$ cat src/rtl/mux_pkg.sv
// Shared select encodings and default width for the ALU operand selector.
package mux_pkg;

   localparam int unsigned DEFAULT_WIDTH = 32;
   localparam int unsigned SEL_WIDTH     = 2;

   typedef enum logic [SEL_WIDTH-1:0] {
      SEL_A       = 2'b00,
      SEL_B       = 2'b01,
      SEL_C       = 2'b10,
      SEL_ILLEGAL = 2'b11
   } sel_e;

   // True for the three select codes that pick a real source.
   function automatic logic sel_is_legal(input logic [SEL_WIDTH-1:0] sel);
      return (sel == SEL_A) || (sel == SEL_B) || (sel == SEL_C);
   endfunction

endpackage : mux_pkg

$ cat src/rtl/mux_3to1.sv
// Registered 3-input selector; the unused code (and any unknown code) yields
// ILLEGAL_VALUE with sel_err raised, one cycle after sampling.
module mux_3to1
   import mux_pkg::*;
#(
   parameter int unsigned      WIDTH         = DEFAULT_WIDTH,
   parameter logic [WIDTH-1:0] ILLEGAL_VALUE = '0
) (
   input  logic                 clk,
   input  logic                 rst,
   input  logic [WIDTH-1:0]     a,
   input  logic [WIDTH-1:0]     b,
   input  logic [WIDTH-1:0]     c,
   input  logic [SEL_WIDTH-1:0] sel,
   output logic [WIDTH-1:0]     out,
   output logic                 sel_err
);

   logic [WIDTH-1:0] out_d, out_q;
   logic             sel_err_d, sel_err_q;

   // Source select; the default branch also absorbs X/Z selects as illegal.
   always_comb begin
      out_d     = ILLEGAL_VALUE;
      sel_err_d = 1'b1;
      case (sel)
         SEL_A: begin
            out_d     = a;
            sel_err_d = 1'b0;
         end
         SEL_B: begin
            out_d     = b;
            sel_err_d = 1'b0;
         end
         SEL_C: begin
            out_d     = c;
            sel_err_d = 1'b0;
         end
         default: begin
            out_d     = ILLEGAL_VALUE;
            sel_err_d = 1'b1;
         end
      endcase
   end

   // Output register with synchronous reset dominating all inputs.
   always_ff @(posedge clk) begin
      if (rst) begin
         out_q     <= '0;
         sel_err_q <= 1'b0;
      end else begin
         out_q     <= out_d;
         sel_err_q <= sel_err_d;
      end
   end

   assign out     = out_q;
   assign sel_err = sel_err_q;

endmodule : mux_3to1

$ cat config.mk
export PLATFORM = ihp-sg13g2
export DESIGN_NAME = mux_3to1
export DESIGN_NICKNAME = d
export VERILOG_FILES = /design/src/rtl/mux_pkg.sv /design/src/rtl/mux_3to1.sv
export SDC_FILE = /design/constraint.sdc
export NUM_CORES = 1
export LEC_CHECK = 0
export ABC_AREA = 1
export BUFFER_PORTS_ARGS = -buffer_cell sg13g2_buf_2
export CAP_MARGIN = 5
export CORE_MARGIN = 20
export CORE_UTILIZATION = 49
export CTS_CLUSTER_DIAMETER = 120
export DETAILED_ROUTE_END_ITERATION = 12
export PLACE_DENSITY_LB_ADDON = 0.1
export SLEW_MARGIN = 20
export SYNTH_ARGS = -nofsm -noshare
export SYNTH_HDL_FRONTEND = slang
export SYNTH_SLANG_ARGS = --single-unit
export TNS_END_PERCENT = 30
$ cat constraint.sdc
create_clock -name clk -period 1.16 [get_ports clk]
set_input_delay 0.174 -clock clk [delete_from_list [all_inputs] [get_ports clk]]
set_output_delay 0.174 -clock clk [all_outputs]
set_load 0.01 [all_outputs]
; ---- After elaboration in Yosys (flattened, before gate mapping)
; Cells that the tools add are included.
; W data, S select, Z words.
[word_totals]
inputBits = 100
word_cells = 8
out_inout_bits = 33
ff_bits = 33
[op_classes]
mux = 2
n_eq_ne = 2
n_reduce_logical = 2
[ops]
columns = operator, count
row1 = $pmux W32 S3, 1
row2 = $reduce_or A3 Y1, 1
row3 = $eq A2 B1 Y1 const B, 1
row4 = $eq A2 B2 Y1 const B, 1
row5 = $logic_not A2 Y1, 1
row6 = $mux W1, 1

; ---- Longest topological paths before layout
; Gate-level depths: netlist of the first run.
[depth]
word_depth = 3
ltp_mapped = 7
depth_no_buf = 5

; ---- Worst setup path after synthesis of the first run
; No wires, ideal clock.
[synth_path]
path_type = input -> register
startpoint = input sel[0]
endpoint = register out_q[11] (netlist: out[11])
path_stages = 7
arrival_ns = 0.655
slack_ns = 0.386
setup_time_ns = 0.120
required_time_ns = 1.040
cell_sequence = buf_16 inv_8 nor2_2 buf_8 nand2_2 nor2b_1 nor2b_1
[synth_via]
elab_chain_len = 2
[synth_rtl]
columns = item, line
row1 = "start, declared", mux_3to1.sv:14  ; input logic [SEL_WIDTH-1:0] sel,
row2 = "$eq A2 B2 Y1, or another cell as far along", mux_3to1.sv:26  ; case (sel)
row3 = $pmux W32 S3 *, mux_3to1.sv:26
row4 = "end signal, assigned", mux_3to1.sv:52  ; out_q <= out_d;
row5 = "end, declared", mux_3to1.sv:19  ; logic [WIDTH-1:0] out_d, out_q;
; Mark *: on every way between the ends. The rest lies on a longest branch, timed or not.
; A chain may end at the register's enable or synchronous reset.

; ---- Worst setup path in the final report of the first run
[layout_path]
startpoint = input sel[0]
endpoint = register out_q[8] (netlist: out[8])
; The elaborated chain is that of the path after synthesis.

==> results of run 1 <==
flip-flops by register name, summed over array words and instances, names as in the netlist:
name     count
out         32
sel_err      1
stage by stage:
step / setup WS (ns) / utilization / cells
after floorplan: 0.3856 / - / 280
after global placement: 0.1390 / 0.7367 / 422
after detailed placement: 0.09716 / 0.7367 / 422
after CTS: 0.3327 / 0.7619 / 438
after global routing: 0.2629 / 0.7619 / 438
final: 0.2991 / 0.7619 / 438
layer usage:
metal / GRT usage / vias up / part of all wire
Metal5: 0 / - / 0
Metal4: 0.003900 / 0 / 0.030
Metal3: 0.1136 / 40 / 0.38
Metal2: 0.2391 / 787 / 0.59
Metal1: - / 1145 / -
worst max-delay path by stage:
stage | startpoint | to | depth (start not counted)
2_1_floorplan | sel[0] | out[11]$_SDFF_PP0_ | 7
3_3_place_gp | sel[0] | out[5]$_SDFF_PP0_ | 8
3_5_place_dp | sel[0] | out[8]$_SDFF_PP0_ | 8
4_1_cts | sel[0] | out[8]$_SDFF_PP0_ | 8
5_1_grt | sel[0] | out[8]$_SDFF_PP0_ | 8
6_report | sel[0] | out[8]$_SDFF_PP0_ | 8
cell families after synthesis:
group           Yosys count  synth area share
buf+inv                  17           0.07362
flops                    33            0.4555
compound gates            1          0.002556
other cells               1          0.002045
simple gates            196            0.4663
final cells by class:
class	count	area share
Sequential cell	33	0.3164
Clock inverter	7	0.007457
Multi-Input combinational cell	197	0.3256
Timing Repair Buffer	157	0.2731
Clock buffer	9	0.02557
Inverter	2	0.004972
Tie cell	33	0.04688
synth_stat cells:
master,count,share of area
nand2_1,81,0.17
nor2b_1,64,0.16
nand3_1,37,0.095
dfrbpq_1,33,0.46
nand2_2,10,0.031
buf_1,5,0.010
buf_8,5,0.033
buf_2,4,0.010
nor2_2,3,0.0092
a21oi_1,1,0.0026
buf_16,1,0.013
inv_2,1,0.0020
inv_8,1,0.0051
nor3_1,1,0.0026
tiehi,1,0.0020
power by group through the flow:
stage / logic (mW) / registers, mW / clock network (mW)
after CTS: 0.398 / 1.62 / 0.610
after floorplan: 0.195 / 1.65 / 0
after global placement: 0.384 / 1.63 / 0
final: 0.397 / 1.62 / 0.588
after global routing: 0.435 / 1.62 / 0.649
after detailed placement: 0.396 / 1.64 / 0
==> summary.md, run 1 <==
| Metric | Value |
|---|---|
| Fillers | 327 |
| Hpwl dp | 8311 um |
| Setup bufs post-CTS | 0 |
| CTS max path bufs | 2 |
| Pin count of the biggest net entering global routing | 9 |
| Clock transition at the registers of the reported paths | 0.04 ns |
| Internal power | 2.122 mW |
| Vias in the first global route | 2,008 |
| Net switching power | 0.4814 mW |
| Metal4 wire len | 293 um |
| Mapped Avg Cell Area | 14.31 um2 |
| Pins Over Slew Limit | 0 |
| Hold slack | 0.08023 ns |
| Initial cell density of the core | 0.5292 |
| CP top delay family | buffers and inverters |
| First-pass GRT wire length | 14,130 um |
| Setup_tns | 0 ns |
| Die footprint | 0.01565 mm2 |
| Most frequent cells in the layout | buf_2 (137), nand2_1 (81), nor2b_1 (64) |
| Gr ovfl total | 0 |
| Startpoint class of the critical path | primary input |
| Worst-margin pin slew | 0.1950 ns |
| Final setup viols | 0 |
| Worst path arrival time | 0.96 ns |
| Final ANT Viol Nets | 0 |
| First drt pass iteration count | 4 |
| Via Count | 1,972 |
| Sequential Area | 0.001617 mm2 |
| Root Driver | buf_4 |
| Distinct cells, synth | 15 |
| Worst path slowest cell | buf_1 |
| Tapcells inserted | 0 |
| Htree depth | 3 |
| Register area share after synthesis | 0.4555 |
| Final Hold Fails | 0 |
| Detailed-route DRC error count | 0 |
| Synth Warn # | 1 |
| Routed WL | 9794 um |
| Clock share of power | 0.226 |
| Required @ worst endpoint | 1.26 ns |
| Die H | 125.1 um |
| Final net count | 533 |
| Synthesized cell area | 0.003549 mm2 |
| Commonest non-fill, non-tap cell in the layout | buf_2 |
| Via density per instance | 4.502 |
| Min-Delay Path Class | in2reg |
| DP Area | 0.004941 mm2 |
| GRT Resource Usage Total | 0.08498 |
| Post-CTS Resized | 0 |
| Tot Pwr | 2.604 mW |
| Max-fanout violation count | 0 |
| CTS tree | done |
| Leakage | 132.8 nW |
| Max Cap Viol | 0 |
| TritonCTS Buffers | 9 |
| Kind of capture point of the worst setup path | register |
| Design area | 0.005109 mm2 |
| Crit-path cells | buf_2 -> inv_8 -> buf_1 -> buf_1 -> nand3_1 -> nand2_1 -> nor2b_1 -> nor2b_1 |
| Final Cycle Share | 0.7422 |
| Wire length on Metal2 | 5739 um |
| Min-delay src | rst |
| Die X-Extent | 125.1 um |
| Outcome | finished clean |
| Pwr Density | 509.6 mW/mm2 |
| Gate Count Post-Synth | 248 |
| Worst VDD drop | 14,810 uV |
| Max incr delay on CP | 0.20 ns |
| Post-CTS Hold Buffers | 0 |
| Flop pwr share | 0.622 |
| # rows | 21 |
| Slew margin rel. | 0.9222 |
| GPL Wtd Cong | 0.5793 |
| Hold Path Cell Cnt | 2 |
| Hold Path End | sel_err$_SDFF_PP0_ |
| Number of diodes | 0 |
| Setup Crit Path Kind | in2reg |
| I/O Pins | 133 |
| Initial antenna violation count | 0 |
| Comb pwr share | 0.152 |
| Fmax | 1.162 GHz |
| Net Sw Frac | 0.1849 |
| Clock tree sinks | 33 |
| Area delta synth->final | 43.97% |
| Core region area | 0.006706 mm2 |
| Area occupied by multi-input gates | 0.001664 mm2 |
| Metal3 WL post-DR | 3762 um |
| Share of cells above drive strength 1 | 0.3699 |
| RSZ-0062 raised after global routing | false |
| Post-route minimum period | 0.8609 ns |
| Drt first-iter violations | 69 |
| Routed WL per cell | 22.36 um |
| Yosys reg bits | 33 |
| PortBufs | 132 |
| Crit path max fanout | 8 |
| Worst path bufs/invs | 4 |
(Power assumes the default switching activity.)
==> run 2: changes to the inputs <==
Settings changed: CORE_UTILIZATION 49 to 45.
Clock period 1.16 ns to 0.9 ns, I/O delays scaled along.
==> run 2 against run 1 <==
Against the previous run: count of clock-buffer cells in the layout is the same; via count grew 1.6%; non-clock buffer count grew 2; highest routed layer unchanged; die area grew 6.0%; clock power grew 28%.
==> summary.md, run 2 (same netlist as run 1, synthesis figures left out) <==
| Metric | Value |
|---|---|
| Post-CTS Hold Buffers | 0 (unchanged) |
| Metal4 wire len | 265 um (was 293 um) |
| Max reg flops | 32 (unchanged) |
| First drt pass iteration count | 4 (unchanged) |
| Final setup viols | 0 (unchanged) |
| # rows | 22 (was 21) |
| Initial antenna violation count | 0 (unchanged) |
| Htree depth | 3 (unchanged) |
| Setup Crit Path Kind | in2reg (unchanged) |
| First-pass GRT wire length | 14,440 um (was 14,130 um) |
| Wire length on Metal2 | 5796 um (was 5739 um) |
| Worst path arrival time | 0.77 ns (was 0.96 ns) |
| Kind of capture point of the worst setup path | register (unchanged) |
| Net switching power | 0.6197 mW (was 0.4814 mW) |
| Setup_tns | 0 ns (unchanged) |
| Post-route minimum period | 0.6814 ns |
| Setup WS pre-CTS | -0.003879 ns (was 0.09716 ns) |
| RSZ-0062 raised after global routing | false (unchanged) |
| Hpwl dp | 8605 um (was 8311 um) |
| Vias in the first global route | 2,046 (was 2,008) |
| Clock transition at the registers of the reported paths | 0.04 ns (about the same) |
| Final core occ | 0.7090 (was 0.7619) |
| Post-CTS Resized | 0 (unchanged) |
| Worst-margin pin slew | 0.1810 ns (was 0.1950 ns) |
| Clock share of power | 0.224 (was 0.226) |
| Final Hold Fails | 0 (unchanged) |
| Pin count of the biggest net entering global routing | 9 (unchanged) |
| Die H | 128.8 um (was 125.1 um) |
| Setup bufs post-CTS | 0 (unchanged) |
| Comb pwr share | 0.158 (was 0.152) |
| CTS tree | done (unchanged) |
| Slew margin rel. | 0.9278 (was 0.9222) |
| Die X-Extent | 128.8 um (was 125.1 um) |
| Startpoint class of the critical path | primary input (unchanged) |
| Max Cap Viol | 0 (unchanged) |
| Post-Place Cells | 424 (was 422) |
| Via Count | 2,003 (was 1,972) |
| Final net count | 535 (was 533) |
| Gr ovfl total | 0 (unchanged) |
| Metal3 WL post-DR | 3838 um (was 3762 um) |
| Final Cycle Share | 0.7571 |
| Initial cell density of the core | 0.4832 (was 0.5292) |
| Commonest non-fill, non-tap cell in the layout | buf_2 (unchanged) |
| Tapcells inserted | 0 (unchanged) |
| Flop pwr share | 0.618 (was 0.622) |
| Final non-filler cell total | 440 (was 438) |
| Routed WL per cell | 22.50 um (was 22.36 um) |
| Core region area | 0.007345 mm2 (was 0.006706 mm2) |
| Final ANT Viol Nets | 0 (unchanged) |
| Via density per instance | 4.552 (was 4.502) |
| Setup ws final | 0.2186 ns (was 0.2991 ns) |
| PortBufs | 132 (unchanged) |
| Die footprint | 0.01659 mm2 (was 0.01565 mm2) |
| Pwr Density | 648.2 mW/mm2 (was 509.6 mW/mm2) |
| Fmax | 1.468 GHz |
| Internal power | 2.756 mW (was 2.122 mW) |
| Routed WL | 9900 um (was 9794 um) |
| Drt first-iter violations | 83 (was 69) |
| Required @ worst endpoint | 0.99 ns (was 1.26 ns) |
| Min-Delay Path Class | in2reg (unchanged) |
| I/O Pins | 133 (unchanged) |
| Share of cells above drive strength 1 | 0.3886 (was 0.3699) |
| Most frequent cells in the layout | buf_2 (142), nand2_1 (81), nor2b_1 (64) (was buf_2 (137), nand2_1 (81), nor2b_1 (64)) |
| Number of diodes | 0 (unchanged) |
| Area delta synth->final | 46.73% (was 43.97%) |
| Detailed-route DRC error count | 0 (unchanged) |
| Pins Over Slew Limit | 0 (unchanged) |
| Leakage | 164.7 nW (was 132.8 nW) |
| TritonCTS Buffers | 9 (unchanged) |
| Worst VDD drop | 15,450 uV (was 14,810 uV) |
| Clock tree sinks | 33 (unchanged) |
| CTS max path bufs | 2 (unchanged) |
| Max-fanout violation count | 0 (unchanged) |
| Crit path max fanout | 7 (was 8) |
| Outcome | finished clean (unchanged) |
| Root Driver | buf_4 (unchanged) |
| GRT Resource Usage Total | 0.08345 (was 0.08498) |
| GPL Wtd Cong | 0.5521 (was 0.5793) |
| Net Sw Frac | 0.1836 (was 0.1849) |
[run 2: cell count changes in the layout (fill, tap and decap cells not counted)]
cell / previous run / this run
buf_2: 137 / 142
buf_8: 0 / 5
buf_4: 10 / 9
buf_1: 19 / 12
[run 2: power groups by stage]
stage	logic, mW	clock network, mW	registers, mW
2_1_floorplan	0.251	0	2.13
3_3_place_gp	0.523	0	2.11
3_5_place_dp	0.536	0	2.11
4_1_cts	0.538	0.777	2.09
5_1_grt	0.589	0.838	2.09
6_report	0.534	0.755	2.09
[run 2: path summary, 6_finish.rpt]
check                   from                 end  slack, ns  cells past startpoint
worst max-delay path  sel[0]  out[17]$_SDFF_PP0_       0.22                      7
worst min-delay path     rst  sel_err$_SDFF_PP0_       0.04                      2
[run 2: final cells by class]
class / instances / area, um2
Fill cell: 398 / 2137
Tie cell: 33 / 239.5
Timing Repair Buffer: 159 / 1493
Inverter: 2 / 25.40
Clock buffer: 9 / 130.6
Multi-Input combinational cell: 197 / 1664
Clock inverter: 7 / 38.10
Sequential cell: 33 / 1617
[run 2: per-stage QoR]
| step | total power [mW] | hold slack (ns) | cell area (um2) |
|---|---|---|---|
| 2_1_floorplan | 2.377 | 0.1937 | 3781 |
| 3_5_place_dp | 2.645 | 0.2699 | 5039 |
| 4_1_cts | 3.401 | 0.03096 | 5207 |
| 5_1_grt | 3.514 | 0.01568 | 5207 |
| 3_3_place_gp | 2.630 | 0.2642 | 5039 |
| 6_report | 3.376 | 0.04106 | 5207 |
[run 2: worst max-delay path, stage by stage]
cell     delay [ns]
buf_2          0.12
buf_2          0.13
nor2_2         0.06
buf_1          0.12
nand2_1        0.06
nor2b_1        0.08
nor2b_1        0.07
[run 2: metal layers]
metal,global-route usage,vias up,share of wire
Metal4,0.004312,0,0.027
Metal3,0.1163,43,0.39
Metal2,0.2274,813,0.59
Metal1,-,1147,-
Metal5,0,-,0
==> run 3: changes to the inputs <==
Clock period 0.9 ns to 0.8 ns, I/O delays scaled along.
==> run 3 against run 2 <==
Against the previous run: critical path depth down 6; core utilization up 1.3 points; non-clock buffer count up 6; first-iteration DRC count down 27%; total power up 14%; highest routed layer unchanged; sequential share of layout area down 0.56 points; via count about the same.
==> summary.md, run 3 (same netlist as run 1, synthesis figures left out) <==
| Metric | Value |
|---|---|
| Outcome | finished clean (unchanged) |
| Post-CTS Hold Buffers | 0 (unchanged) |
| Post-CTS Resized | 0 (unchanged) |
| CTS tree | done (unchanged) |
| Crit path max fanout | 1 (was 7) |
| Gr ovfl total | 0 (unchanged) |
| Post-route minimum period | 0.6291 ns |
| Commonest non-fill, non-tap cell in the layout | buf_2 (unchanged) |
| Vias in the first global route | 2,094 (was 2,046) |
| Worst path arrival time | 0.51 ns (was 0.77 ns) |
| Clock tree sinks | 33 (unchanged) |
| Slew margin rel. | 0.9257 (was 0.9278) |
| Via density per instance | 4.489 (was 4.552) |
| Wire length on Metal2 | 5602 um (was 5796 um) |
| First drt pass iteration count | 4 (unchanged) |
| Setup WS pre-CTS | -0.05834 ns (was -0.003879 ns) |
| Setup bufs post-CTS | 0 (unchanged) |
| Setup ws final | 0.1709 ns (was 0.2186 ns) |
| Number of diodes | 0 (unchanged) |
| I/O Pins | 133 (unchanged) |
| Worst VDD drop | 9585 uV (was 15,450 uV) |
| Detailed-route DRC error count | 0 (unchanged) |
| Clock transition at the registers of the reported paths | 0.04 ns (about the same) |
| Htree depth | 3 (unchanged) |
| Share of cells above drive strength 1 | 0.3946 (was 0.3886) |
| Crit-path cells | buf_2 (was buf_2 -> buf_2 -> nor2_2 -> buf_1 -> nand2_1 -> nor2b_1 -> nor2b_1) |
| Kind of capture point of the worst setup path | output port (was register) |
| Tot Pwr | 3.833 mW (was 3.376 mW) |
| Max Cap Viol | 0 (unchanged) |
| GPL Wtd Cong | 0.5485 (was 0.5521) |
| Drt first-iter violations | 61 (was 83) |
| TritonCTS Buffers | 9 (unchanged) |
| Setup Crit Path Kind | reg2out (was in2reg) |
| Die H | 128.8 um (unchanged) |
| Pwr Density | 722.7 mW/mm2 (was 648.2 mW/mm2) |
| Fmax | 1.590 GHz |
| Setup_tns | 0 ns (unchanged) |
| Hold slack | 0.02505 ns (was 0.04106 ns) |
| Metal3 WL post-DR | 3987 um (was 3838 um) |
| Final setup viols | 0 (unchanged) |
| Die footprint | 0.01659 mm2 (unchanged) |
| GRT Resource Usage Total | 0.08270 (was 0.08345) |
| Tapcells inserted | 0 (unchanged) |
| Worst-margin pin slew | 0.1862 ns (was 0.1810 ns) |
| Die X-Extent | 128.8 um (unchanged) |
| Startpoint class of the critical path | register (was primary input) |
| CTS max path bufs | 2 (unchanged) |
| DP Area | 0.005135 mm2 (was 0.005039 mm2) |
| Required @ worst endpoint | 0.68 ns (was 0.99 ns) |
| First-pass GRT wire length | 14,330 um (was 14,440 um) |
| Leakage | 160.2 nW (was 164.7 nW) |
| Pins Over Slew Limit | 0 (unchanged) |
| Final Hold Fails | 0 (unchanged) |
| Min-Delay Path Class | in2reg (unchanged) |
| Routed WL per cell | 21.89 um (was 22.50 um) |
| Final Cycle Share | 0.7863 |
| Core region area | 0.007345 mm2 (unchanged) |
| Most frequent cells in the layout | buf_2 (144), nand2_1 (81), nor2b_1 (64) (was buf_2 (142), nand2_1 (81), nor2b_1 (64)) |
| Pin count of the biggest net entering global routing | 9 (unchanged) |
| PortBufs | 132 (unchanged) |
| Hpwl dp | 8388 um (was 8605 um) |
| Fillers | 388 (was 398) |
| Initial cell density of the core | 0.4832 (unchanged) |
| Final ANT Viol Nets | 0 (unchanged) |
| Area delta synth->final | 49.44% (was 46.73%) |
| Max incr delay on CP | 0.18 ns (was 0.13 ns) |
| Worst path bufs/invs | 1 (was 3) |
| Final net count | 541 (was 535) |
| CP top delay family | flip-flops (was buffers and inverters) |
| Via Count | 2,002 (was 2,003) |
| Worst path slowest cell | dfrbpq_1 (was buf_2) |
| RSZ-0062 raised after global routing | false (unchanged) |
| Max-fanout violation count | 0 (unchanged) |
| Metal4 wire len | 174 um (was 265 um) |
| Design area | 0.005303 mm2 (was 0.005207 mm2) |
| Root Driver | buf_4 (unchanged) |
| Max reg flops | 32 (unchanged) |
| Routed WL | 9765 um (was 9900 um) |
| Initial antenna violation count | 0 (unchanged) |
| # rows | 22 (unchanged) |
## run 3: cell count changes in the layout (fill, tap and decap cells not counted)
cell,change
buf_2,+2
buf_8,+3
buf_1,+1
## run 3: cell type report
class / count / area (um2) / area share
Clock buffer: 9 / 130.6 / 0.02463
Clock inverter: 7 / 38.10 / 0.007184
Multi-Input combinational cell: 197 / 1664 / 0.3137
Inverter: 2 / 25.40 / 0.004790
Timing Repair Buffer: 165 / 1589 / 0.2997
Sequential cell: 33 / 1617 / 0.3048
Tie cell: 33 / 239.5 / 0.04516
## run 3: power breakdown
group          internal (mW)  total [mW]  switching, mW
registers               2.33        2.35         0.0128
clock network          0.438       0.866          0.428
logic                  0.346       0.620          0.274
total                   3.12        3.83          0.715
## run 3: metrics by stage
stage          utilization  cells
2_1_floorplan            -    280
3_3_place_gp        0.6991    430
3_5_place_dp        0.6991    430
4_1_cts             0.7221    446
5_1_grt             0.7221    446
6_report            0.7221    446
## run 3: worst paths after layout
path	start	endpoint	slack (ns)	depth (start not counted)
min	rst	sel_err$_SDFF_PP0_	0.03	2
max	sel_err$_SDFF_PP0_	sel_err	0.17	1
## run 3: per-layer routing
metal / track usage / share of wire / vias up
Metal1: - / - / 1157
Metal2: 0.2187 / 0.57 / 816
Metal3: 0.1222 / 0.41 / 29
Metal4: 0.001725 / 0.018 / 0
Metal5: 0 / 0 / -
